<file path="src/rtl/m_prog_loader.sv">
// m_prog_loader: byte-stream program loader for the processor's instruction/data memory.
// The stream is a 16-bit little-endian word count L followed by L words, each sent as
// four little-endian bytes. Each completed word becomes one single-cycle memory write.
// The processor is held in reset until the whole image has been written.
// Optional feature: define LOADER_CSUM_EN to require an XOR checksum byte after the payload.
module m_prog_loader #(
    parameter int ADDR_W    = 11,
    parameter int BASE_ADDR = 0,
    parameter int MAX_WORDS = 2048
) (
    input  logic              w_clk,
    input  logic              w_rst_n,
    input  logic [7:0]        w_din,
    input  logic              w_dvalid,
    output logic              w_dready,
    input  logic              w_reload,
    output logic [ADDR_W-1:0] w_maddr,
    output logic [31:0]       w_mdata,
    output logic              w_mwe,
    output logic              w_prst,
    output logic              w_done,
    output logic              w_err
);

    typedef enum logic [2:0] {
        S_LEN0,
        S_LEN1,
        S_DATA,
`ifdef LOADER_CSUM_EN
        S_CSUM,
`endif
        S_DONE,
        S_ERR
    } state_t;

    localparam logic [ADDR_W-1:0] BASE_A = ADDR_W'(BASE_ADDR);
    localparam logic [16:0]       MAX_L  = 17'(MAX_WORDS);

    state_t      state;
    logic [15:0] len;
    logic [15:0] wcnt;
    logic [1:0]  bidx;
    logic [23:0] asm_q;
    logic [15:0] len_new;
    logic        accept;
`ifdef LOADER_CSUM_EN
    logic [7:0]  csum;
`endif

    // Only the two terminal states refuse bytes; memory never backpressures.
    always_comb begin
        w_dready = (state != S_DONE) && (state != S_ERR);
    end

    assign accept  = w_dvalid && w_dready;
    assign len_new = {w_din, len[7:0]};

    // Loader FSM: length capture, word assembly, memory writes, completion flags.
    always_ff @(posedge w_clk or negedge w_rst_n) begin
        if (!w_rst_n) begin
            state   <= S_LEN0;
            len     <= '0;
            wcnt    <= '0;
            bidx    <= '0;
            asm_q   <= '0;
            w_maddr <= BASE_A;
            w_mdata <= '0;
            w_mwe   <= 1'b0;
            w_prst  <= 1'b1;
            w_done  <= 1'b0;
            w_err   <= 1'b0;
`ifdef LOADER_CSUM_EN
            csum    <= '0;
`endif
        end else begin
            w_mwe <= 1'b0;
            case (state)
                S_LEN0: begin
                    if (accept) begin
                        len[7:0] <= w_din;
                        state    <= S_LEN1;
                    end
                end
                S_LEN1: begin
                    if (accept) begin
                        len[15:8] <= w_din;
                        wcnt      <= '0;
                        bidx      <= '0;
`ifdef LOADER_CSUM_EN
                        csum      <= '0;
`endif
                        if (len_new == 16'd0 || {1'b0, len_new} > MAX_L) begin
                            state <= S_ERR;
                            w_err <= 1'b1;
                        end else begin
                            state <= S_DATA;
                        end
                    end
                end
                S_DATA: begin
                    if (accept) begin
`ifdef LOADER_CSUM_EN
                        csum <= csum ^ w_din;
`endif
                        bidx <= bidx + 2'd1;
                        case (bidx)
                            2'd0: asm_q[7:0]   <= w_din;
                            2'd1: asm_q[15:8]  <= w_din;
                            2'd2: asm_q[23:16] <= w_din;
                            default: begin
                                // Fourth byte completes the word: write it next cycle.
                                w_mwe   <= 1'b1;
                                w_mdata <= {w_din, asm_q};
                                w_maddr <= BASE_A + ADDR_W'(wcnt);
                                wcnt    <= wcnt + 16'd1;
                                if (wcnt == len - 16'd1) begin
`ifdef LOADER_CSUM_EN
                                    state  <= S_CSUM;
`else
                                    state  <= S_DONE;
                                    w_done <= 1'b1;
`endif
                                end
                            end
                        endcase
                    end
                end
`ifdef LOADER_CSUM_EN
                S_CSUM: begin
                    if (accept) begin
                        if (w_din == csum) begin
                            state  <= S_DONE;
                            w_done <= 1'b1;
                        end else begin
                            state <= S_ERR;
                            w_err <= 1'b1;
                        end
                    end
                end
`endif
                S_DONE, S_ERR: begin
                    if (w_reload) begin
                        state  <= S_LEN0;
                        len    <= '0;
                        wcnt   <= '0;
                        bidx   <= '0;
                        w_prst <= 1'b1;
                        w_done <= 1'b0;
                        w_err  <= 1'b0;
                    end else if (state == S_DONE) begin
                        // Released one cycle after the final write lands.
                        w_prst <= 1'b0;
                    end
                end
                default: state <= S_LEN0;
            endcase
        end
    end

endmodule

</file>
<file path="config.mk">
export PLATFORM = ihp-sg13g2
export DESIGN_NAME = m_prog_loader
export DESIGN_NICKNAME = d
export VERILOG_FILES = /design/src/rtl/m_prog_loader.sv
export SDC_FILE = /design/constraint.sdc
export NUM_CORES = 1
export LEC_CHECK = 0
export BUFFER_PORTS_ARGS = -buffer_cell sg13g2_buf_2
export CAP_MARGIN = 20
export CORE_MARGIN = 17
export CORE_UTILIZATION = 45
export DETAILED_ROUTE_END_ITERATION = 16
export GPL_TIMING_DRIVEN = 1
export PLACE_DENSITY_LB_ADDON = 0.08
export SYNTH_ARGS = -nofsm -noshare
export SYNTH_HDL_FRONTEND = slang
export SYNTH_SLANG_ARGS = --single-unit
</file>
<file path="constraint.sdc">
create_clock -name w_clk -period 1.5 [get_ports w_clk]
set_clock_uncertainty 0.2 [all_clocks]
set_input_delay 0.075 -clock w_clk [delete_from_list [all_inputs] [get_ports w_clk]]
set_output_delay 0.075 -clock w_clk [all_outputs]
set_load 0.02 [all_outputs]
</file>
==> results of run 1 <==
-- cell usage after synthesis --
cell | n | area share [%]
nor3_2 | 1 | 0.18
nor2b_2 | 1 | 0.14
or3_1 | 8 | 1.1
buf_8 | 2 | 0.51
and4_1 | 2 | 0.32
a21oi_2 | 3 | 0.47
nor2b_1 | 5 | 0.49
nand2_1 | 33 | 2.6
a22oi_1 | 2 | 0.24
xor2_1 | 15 | 2.4
nand2b_1 | 5 | 0.49
nand3b_1 | 2 | 0.28
inv_4 | 2 | 0.24
nand4_1 | 11 | 1.3
nor4_1 | 1 | 0.12
a21o_1 | 5 | 0.69
xnor2_1 | 9 | 1.4
or4_1 | 2 | 0.32
dfrbpq_1 | 108 | 58
and2_1 | 6 | 0.59
a221oi_1 | 2 | 0.32
a21o_2 | 1 | 0.16
o21ai_1 | 36 | 3.6
and3_1 | 2 | 0.28
nand3_1 | 17 | 1.7
nor2_1 | 19 | 1.5
buf_1 | 17 | 1.3
or2_1 | 3 | 0.30
buf_2 | 11 | 1.1
nor4_2 | 2 | 0.47
mux2_1 | 68 | 13
inv_1 | 19 | 1.1
buf_4 | 3 | 0.47
nor3_1 | 11 | 1.1
a21oi_1 | 17 | 1.7
-- worst min-delay path: cells and delay by family --
| kind | cells | cell delay, ps |
|---|---|---|
| AOI/OAI and AO/OA | 1 | 100 |
| xor gates and xnor gates | 1 | 80 |
| buffers and inverters | 3 | 220 |
| and+or+nand+nor | 2 | 90 |
-- flip-flops by register name, summed over array words and instances, names as in the netlist, 2 cells and up --
name	count
w_maddr	11
bidx	2
state	3
wcnt	16
w_mdata	32
asm_q	24
len	16
-- repair_timing --
| action | in CTS | in global routing |
|---|---|---|
| hold buffers | 11 | 0 |
| pin swaps | 9 | 18 |
| setup buffers | 6 | 10 |
| endpoints found under the hold margin | 61 | 0 |
| endpoints found under the setup margin | 10 | 54 |
| gates resized for setup | 8 | 29 |
-- area by class of cell --
class	instances	area, um2	area share (%)
flip-flops and latches	108	5300	46.3
clock inverters	4	21.8	0.190
inverters	21	125	1.09
repair buffers	172	1730	15.1
multi-input cells	289	3520	30.7
clock buffers	17	749	6.54
-- how the worst max path moves through the flow --
stage / from / endpoint / slack [ps] / cells after the start
after global routing: state[0] / wcnt[9] / -160 / 10
after global placement: len[4] / state[0] / 10 / 6
final: state[0] / wcnt[15] / -50 / 11
after CTS: state[0] / wcnt[9] / -10 / 10
after floorplan: state[0] / wcnt[15] / -90 / 12
after detailed placement: state[0] / wcnt[13] / -40 / 10
-- per-layer routing --
metal / wire, um / track usage (%) / up-vias
Metal2: 9410 / 19.5 / 1690
Metal3: 7550 / 12.2 / 62
Metal5: 0 / 0 / -
Metal1: - / - / 1963
Metal4: 317 / 0 / 2
-- cell families after synthesis --
kind of cell              count (synthesis)
xor gates and xnor gates                 24
and+or+nand+nor                         131
buffers and inverters                    54
AOI/OAI and AO/OA                        66
muxes                                    68
DFF                                     108
-- per-stage QoR --
stage	power [W]	hold WS (ps)	worst slack, ps	TNS, ps	cell area (um2)
6_report	0.00845	92.8	-54.7	-216	11500
5_1_grt	0.00880	91.8	-158	-2060	11500
4_1_cts	0.00838	34.5	-12.8	-26.1	11300
3_5_place_dp	0.00587	86.3	-39.9	-123	10200
3_3_place_gp	0.00583	78.1	11.7	0	10200
2_1_floorplan	0.00533	-28.0	-88.0	-367	9180
-- power by group through the flow --
stage	Sequential, W	Clock (W)	Combinational, W
finish	0.00448	0.00244	0.00153
global route	0.00450	0.00261	0.00170
CTS	0.00447	0.00249	0.00142
detailed placement	0.00450	0	0.00137
global placement	0.00449	0	0.00134
floorplan	0.00445	0	0.000876
==> impl_metrics.yaml, run 1 <==
logic_synthesis:
  synth_cells: 451
  synth_seq_cells: 108
  ys_seq_area_share_pct: 57.6
  synth.distinct_cells: 35
  yosysWarningCount: 1
  synth_comb_area_leader: "multiplexers"
  syn_nets: 463
  synthSimpleGateAreaFrac_pct: 13.3
  synth_area_um2: 9180
  syn_area_per_cell_um2: 20.4
  synthMuxAreaShare_pct: 13.4
  synth-xor-area-share_pct: 3.79
  synth_compound_area_share_pct: 7.11
min_path:
  worstHoldEndpoint: "wcnt[6]"
  hp-class: "in2reg"
  hold_depth: 7
  min_from: "w_reload"
floorplanning:
  start_util_pct: 46.1
  dieArea_um2: 31300
  die_y_um: 177
  rows: 37
  ios: 60
  die_w_um: 177
  fp.coreArea_um2: 19900
  nWellTaps: 0
worst_setup_path:
  r2r_cells: 11
  r2r-start: "state[0]"
  r2r_end: "wcnt[15]"
  worstPathArrival_ps: 1540
  r2r_slack_ps: -50
  path_max_fanout: 6
  criticalPathCategory: "reg2reg"
  critPathMaxStageDelay_ps: 190
  cp-end-kind: "flip-flop"
  worstPathBufferInverterCount: 4
  slowest_stage: "dfrbpq_2"
  required_ps: 1490
  crit_family: "simple AND/OR/NAND/NOR gates"
  worstPathCellList: "nor2b_2, and2_1, a21o_2, inv_4, o21ai_1, nand4_1, buf_4, buf_1, buf_8, or3_1, a21oi_2"
  startpoint_type: "flip-flop"
cells_and_area:
  finish.utilization_pct: 57.4
  instances_no_fill: 611
  n_antenna_cell: 0
  syn2layout_area_growth_pct: 24.7
  mostFrequentLayoutCell: "dfrbpq_1"
  drive_above_1_share_pct: 23.7
  final_cell_mix: "dfrbpq_1 (102), buf_2 (78), mux2_1 (68)"
  layout.nets: 621
  fill_cells: 1041
clock_network:
  clk_latency_ps: 310
  cts-root-buf: "buf_8"
  cts_sinks: 108
  clk_pin_slew_ps: 30
  cts_buffer_depth: 2
  htreeDepth: 4
  cts_buffers: 17
  cts_tree: "done"
power_and_ir_drop:
  p_leak_nw: 611
  p_switching_w: 0.00181
  p_seq_share_pct: 53.0
  swShare_pct: 21.4
  internal_power_w: 0.00664
  combPwrFrac_pct: 18.1
  p_clk_share_pct: 28.9
  ir_drop_uv: 12900
  cellPowerDensity_nw_per_um2: 738
global_route:
  grt_first_pass_wirelength_um: 27300
  track_usage_pct: 7.73
  grt_max_degree: 17
  grt_antenna_before_repair: 0
  grt_pass1_vias: 3991
  grt_overflow: 0
timing:
  rsz0062_at_grt: "yes"
  clock.fmax_ghz: 0.643
  layout_setup_ws_ps: -54.7
  final.min_clock_period_ps: 1550
  report.final.slew_viol_count: 0
  slew_headroom_pct: 90.8
  drv_fanout: 1
  finalCritPeriodShare_pct: 104
  final_hold_viol_count: 0
  worst_pin_slew_ps: 230
  setup_viol: 6
routing:
  drt-total-wl_um: 17300
  routed_via_density: 6.08
  drtIter0Drc: 148
  wire_per_inst_um: 28.3
  dr_total_vias: 3717
  drc: 0
  dr.pass1.iters: 6
  ant_nets: 0
placed_design:
  gp_congestion: 0.458
  hpwl_um: 12900
  portBuffers: 59
  placedCellCount: 564
job:
  drv_cap: 0
status:
  violations: "max-fanout violations, negative setup slack"
  status: "finished, violations left"
Power figures use the tool's default switching activity.
==> run 2: changes to the inputs <==
--- a/config.mk
+++ b/config.mk
@@ -9,8 +9,11 @@
 export CAP_MARGIN = 20
 export CORE_MARGIN = 17
 export CORE_UTILIZATION = 45
+export CTS_BUF_LIST = sg13g2_buf_2
 export DETAILED_ROUTE_END_ITERATION = 16
 export GPL_TIMING_DRIVEN = 1
+export HOLD_SLACK_MARGIN = 0.03
+export MAX_ROUTING_LAYER = Metal4
 export PLACE_DENSITY_LB_ADDON = 0.08
 export SYNTH_ARGS = -nofsm -noshare
 export SYNTH_HDL_FRONTEND = slang
==> impl_metrics.yaml, run 2 (same netlist as run 1, synthesis figures left out) <==
global_route:
  top_usage_layer: "Metal2"
  grtUsagemetal4_pct: 0.202
  grt_util_metal2_pct: 19.3
  grt_overflow: 0
  grt_pass1_vias: 4003
  grt_antenna_before_repair: 0
  grt_util_metal3_pct: 12.1
  track_usage_pct: 10.6
  grt_max_degree: 17
  grt_first_pass_wirelength_um: 27300
cells_and_area:
  syn2layout_area_growth_pct: 17.5
  final_cell_mix: "dfrbpq_1 (99), buf_2 (97), mux2_1 (68)"
  largest_reg_flops: 32
  finish.utilization_pct: 54.1
  instances_no_fill: 608
  regMostFlops: "w_mdata"
  top_regs: "w_mdata (32), asm_q (24)"
  fill_cells: 1097
  n_antenna_cell: 0
  drive_above_1_share_pct: 23.2
  layout.nets: 618
  mostFrequentLayoutCell: "dfrbpq_1"
worst_setup_path:
  critPathMaxStageDelay_ps: 220
  cp-end-kind: "flip-flop"
  r2r_cells: 10
  criticalPathCategory: "reg2reg"
  required_ps: 1530
  startpoint_type: "flip-flop"
  worstPathArrival_ps: 1540
  path_max_fanout: 4
  crit_path_frequent_cell: "buf_4"
  slowest_stage: "dfrbpq_2"
  crit_path_end: "wcnt[12]"
  worstPathCellList: "nor2b_2, and2_1, a21o_2, inv_4, o21ai_1, nand4_1, buf_4, buf_4, or4_1, a21oi_2"
  crit_start: "state[0]"
  r2r-start: "state[0]"
  r2r_slack_ps: -10
  r2r_end: "wcnt[12]"
floorplanning:
  fp.coreArea_um2: 19900
  die_y_um: 177
  rows: 37
  die_w_um: 177
  dieArea_um2: 31300
  ios: 60
  start_util_pct: 46.1
  nWellTaps: 0
timing:
  layout_setup_ws_ps: -13.0
  final_hold_viol_count: 0
  drv_fanout: 1
  report.final.slew_viol_count: 0
  clock.fmax_ghz: 0.661
  finalCritPeriodShare_pct: 101
  worst_pin_slew_ps: 227
  rsz0062_at_grt: "yes"
  slew_headroom_pct: 90.9
  fin_setup_tns_ps: -24.8
  setup_viol: 4
  final.min_clock_period_ps: 1510
routing:
  drc: 0
  ant_nets: 0
  routed_via_density: 6.01
  dr.pass1.iters: 4
  drtIter0Drc: 145
  wire_per_inst_um: 28.1
  dr_total_vias: 3656
  drt-total-wl_um: 17100
power_and_ir_drop:
  combPwrFrac_pct: 22.0
  cellPowerDensity_nw_per_um2: 626
  p_clk_share_pct: 12.6
  p_total_w: 0.00675
  internal_power_w: 0.00518
  p_leak_nw: 631
  p_seq_share_pct: 65.4
  ir_drop_uv: 9950
  swShare_pct: 23.3
  p_switching_w: 0.00157
clock_network:
  cts_tree: "done"
  cts_buffers: 17
  clk_pin_slew_ps: 90
  htreeDepth: 4
  cts_sinks: 108
  cts-root-buf: "buf_2"
  cts_buffer_depth: 2
  clk_latency_ps: 350
placed_design:
  gp_congestion: 0.563
  dp_slack_ps: -39.9
  portBuffers: 59
  placedCellCount: 564
  hpwl_um: 12900
status:
  violations: "max-fanout violations, negative setup slack"
  status: "finished, violations left"
min_path:
  hp-class: "in2reg"
job:
  drv_cap: 0
[run 2: worst min path at each step]
stage	startpoint	end	slack, ps	cells after the start
2_1_floorplan	w_rst_n	asm_q[0]	-30	0
6_report	w_reload	wcnt[6]	80	8
5_1_grt	w_reload	wcnt[2]	50	8
4_1_cts	w_reload	bidx[1]	-10	6
3_3_place_gp	w_maddr[6]	w_maddr[6]	80	2
3_5_place_dp	w_prst	w_prst	90	2
[run 2: repair_timing]
item / in CTS / in global routing
setup endpoints to repair: 12 / 57
pin swaps: 10 / 12
setup buffers: 7 / 6
resized for setup: 9 / 18
hold endpoints to repair: 74 / 0
hold buffers: 11 / 0
[run 2: power groups by stage]
stage,Combinational [W],Clock [W],Sequential [W]
4_1_cts,0.00142,0.000879,0.00440
6_report,0.00149,0.000848,0.00442
5_1_grt,0.00165,0.000981,0.00443
3_3_place_gp,0.00134,0,0.00449
3_5_place_dp,0.00137,0,0.00450
2_1_floorplan,0.000876,0,0.00445
[run 2: layout make-up]
| type | count | area, um2 | share of cell area, % |
|---|---|---|---|
| sequential | 108 | 5310 | 49.2 |
| multi-input combinational | 289 | 3500 | 32.4 |
| timing repair buffer | 169 | 1680 | 15.6 |
| clock buffer | 17 | 154 | 1.43 |
| inverter | 21 | 125 | 1.16 |
| clock inverter | 4 | 21.8 | 0.202 |
[run 2: layer usage]
layer | up-vias | share of wire [%] | wire [um]
Metal1 | 1951 | - | -
Metal2 | 1649 | 53 | 9140
Metal3 | 56 | 44 | 7470
Metal4 | 0 | 2.9 | 501
Metal5 | - | 0 | 0
[run 2: critical path, delay by kind of cell, from the launching register on]
family / cells / cell delay [ps]
AO/OA/AOI/OAI: 3 / 270
AND/OR/NAND/NOR: 4 / 480
flip-flops: 1 / 220
buffers and inverters: 3 / 230
[run 2: stage by stage]
stage / hold WS (ps) / instance area, um2
after floorplan: -28.0 / 9180
after global placement: 78.1 / 10200
final: 83.0 / 10800
after global routing: 51.8 / 10800
after detailed placement: 86.3 / 10200
after CTS: -14.9 / 10700
==> run 3: changes to the inputs <==
--- a/config.mk
+++ b/config.mk
@@ -18,3 +18,4 @@
 export SYNTH_ARGS = -nofsm -noshare
 export SYNTH_HDL_FRONTEND = slang
 export SYNTH_SLANG_ARGS = --single-unit
+export TNS_END_PERCENT = 20
==> impl_metrics.yaml, run 3 (same netlist as run 1, synthesis figures left out) <==
placed_design:
  portBuffers: 59
  dpl_cell_area_um2: 10100
  hpwl_um: 12700
  gp_congestion: 0.554
worst_setup_path:
  path_max_fanout: 4
  cp-end-kind: "flip-flop"
  startpoint_type: "flip-flop"
  crit_family: "simple AND/OR/NAND/NOR gates"
  r2r_slack_ps: -30
  slowest_stage: "dfrbpq_2"
  worstPathCellList: "nor2b_2, and2_1, a21o_2, inv_4, o21ai_1, nand4_1, buf_4, buf_1, or3_1, a21oi_2"
  critPathMaxStageDelay_ps: 230
  required_ps: 1520
  criticalPathCategory: "reg2reg"
  worstPathBufferInverterCount: 3
  worstPathArrival_ps: 1560
timing:
  final.min_clock_period_ps: 1530
  finalCritPeriodShare_pct: 102
  fin_setup_tns_ps: -203
  slew_headroom_pct: 90.2
  report.final.slew_viol_count: 0
  worst_pin_slew_ps: 245
  clock.fmax_ghz: 0.653
  layout_setup_ws_ps: -30.8
  setup_viol: 10
  drv_fanout: 1
  final_hold_viol_count: 0
  rsz0062_at_grt: "yes"
global_route:
  grt_util_metal2_pct: 18.5
  grt_overflow: 0
  grt_antenna_before_repair: 0
  track_usage_pct: 10.2
  grtUsagemetal4_pct: 0
  grt_pass1_vias: 3789
  grt_first_pass_wirelength_um: 26100
  grt_util_metal3_pct: 11.7
  grt_max_degree: 17
  top_usage_layer: "Metal2"
power_and_ir_drop:
  p_total_w: 0.00675
  cellPowerDensity_nw_per_um2: 631
  p_leak_nw: 631
  p_switching_w: 0.00157
  p_clk_share_pct: 12.3
  swShare_pct: 23.3
  p_seq_share_pct: 65.4
  combPwrFrac_pct: 22.4
  internal_power_w: 0.00518
  ir_drop_uv: 7260
floorplanning:
  rows: 37
  dieArea_um2: 31300
  start_util_pct: 46.1
  fp.coreArea_um2: 19900
  ios: 60
  die_y_um: 177
  nWellTaps: 0
  die_w_um: 177
clock_network:
  cts_sinks: 108
  cts_buffers: 17
  cts-root-buf: "buf_2"
  htreeDepth: 4
  cts_buffer_depth: 2
  clk_latency_ps: 350
  cts_tree: "done"
  clk_pin_slew_ps: 100
routing:
  drtIter0Drc: 180
  dr.pass1.iters: 4
  wire_per_inst_um: 27.7
  ant_nets: 0
  dr_total_vias: 3693
  drc: 0
  routed_via_density: 6.08
  drt-total-wl_um: 16800
min_path:
  hp-class: "in2reg"
status:
  status: "finished, violations left"
  violations: "max-fanout violations, negative setup slack"
cells_and_area:
  largest_reg_flops: 32
  n_antenna_cell: 0
  syn2layout_area_growth_pct: 16.6
  mostFrequentLayoutCell: "dfrbpq_1"
  layout.nets: 617
  regMostFlops: "w_mdata"
  final_area_um2: 10700
  top_regs: "w_mdata (32), asm_q (24)"
  drive_above_1_share_pct: 21.4
  finish.utilization_pct: 53.7
  final_cell_mix: "dfrbpq_1 (102), buf_2 (93), mux2_1 (68), buf_1 (68), o21ai_1 (36)"
job:
  drv_cap: 0
-- run 3: per-stage QoR --
| step | hold WS [ps] | instances | setup slack (ps) |
|---|---|---|---|
| 4_1_cts | -18.4 | 597 | -24.9 |
| 5_1_grt | 33.1 | 607 | -127 |
| 6_report | 45.8 | 607 | -30.8 |
| 3_5_place_dp | 80.1 | 556 | -61.6 |
| 3_3_place_gp | 77.2 | 556 | -16.7 |
| 2_1_floorplan | -28.0 | 451 | -88.1 |
-- run 3: repair_timing --
item                                    in CTS  in global routing
hold endpoints to repair                    74                  0
endpoints found under the setup margin      35                 83
hold buffers                                11                  0
setup buffers                               10                 13
gates resized for setup                     12                 18
pin swaps                                   11                 13
-- run 3: cell type report --
cell class              instances  area (um2)
multi-input cells             289        3490
flip-flops and latches        108        5300
clock buffers                  17         154
clock inverters                 4        21.8
inverters                      21         125
fillers                      1122        9230
repair buffers                168        1610
-- run 3: path summary, 6_finish.rpt --
path | start | endpoint | cells after the start
hold reg to reg | w_maddr[6] | w_maddr[6] | 2
min in group asynchronous | w_rst_n | len[7] | 2
hold / removal | w_reload | wcnt[5] | 8
setup / recovery | state[0] | wcnt[11] | 10
setup reg to reg | state[0] | wcnt[11] | 10
max in group asynchronous | w_rst_n | w_mdata[21] | 4
-- run 3: routing by layer --
metal	up-vias	wire (um)
Metal3	84	7490
Metal5	-	0
Metal1	1944	-
Metal2	1665	8710
Metal4	0	578
-- run 3: power by group through the flow --
stage	Combinational, W	Sequential, W	Clock, W
floorplan	0.000876	0.00445	0
global placement	0.00129	0.00449	0
detailed placement	0.00132	0.00449	0
CTS	0.00140	0.00440	0.000865
global route	0.00165	0.00443	0.000963
finish	0.00151	0.00442	0.000827
-- run 3: worst min-delay path, cell delays in order --
cell,delay (ps)
buf_2,60
inv_1,40
o21ai_1,80
buf_1,80
buf_8,80
nand3_1,40
xor2_1,70
nor2_1,30
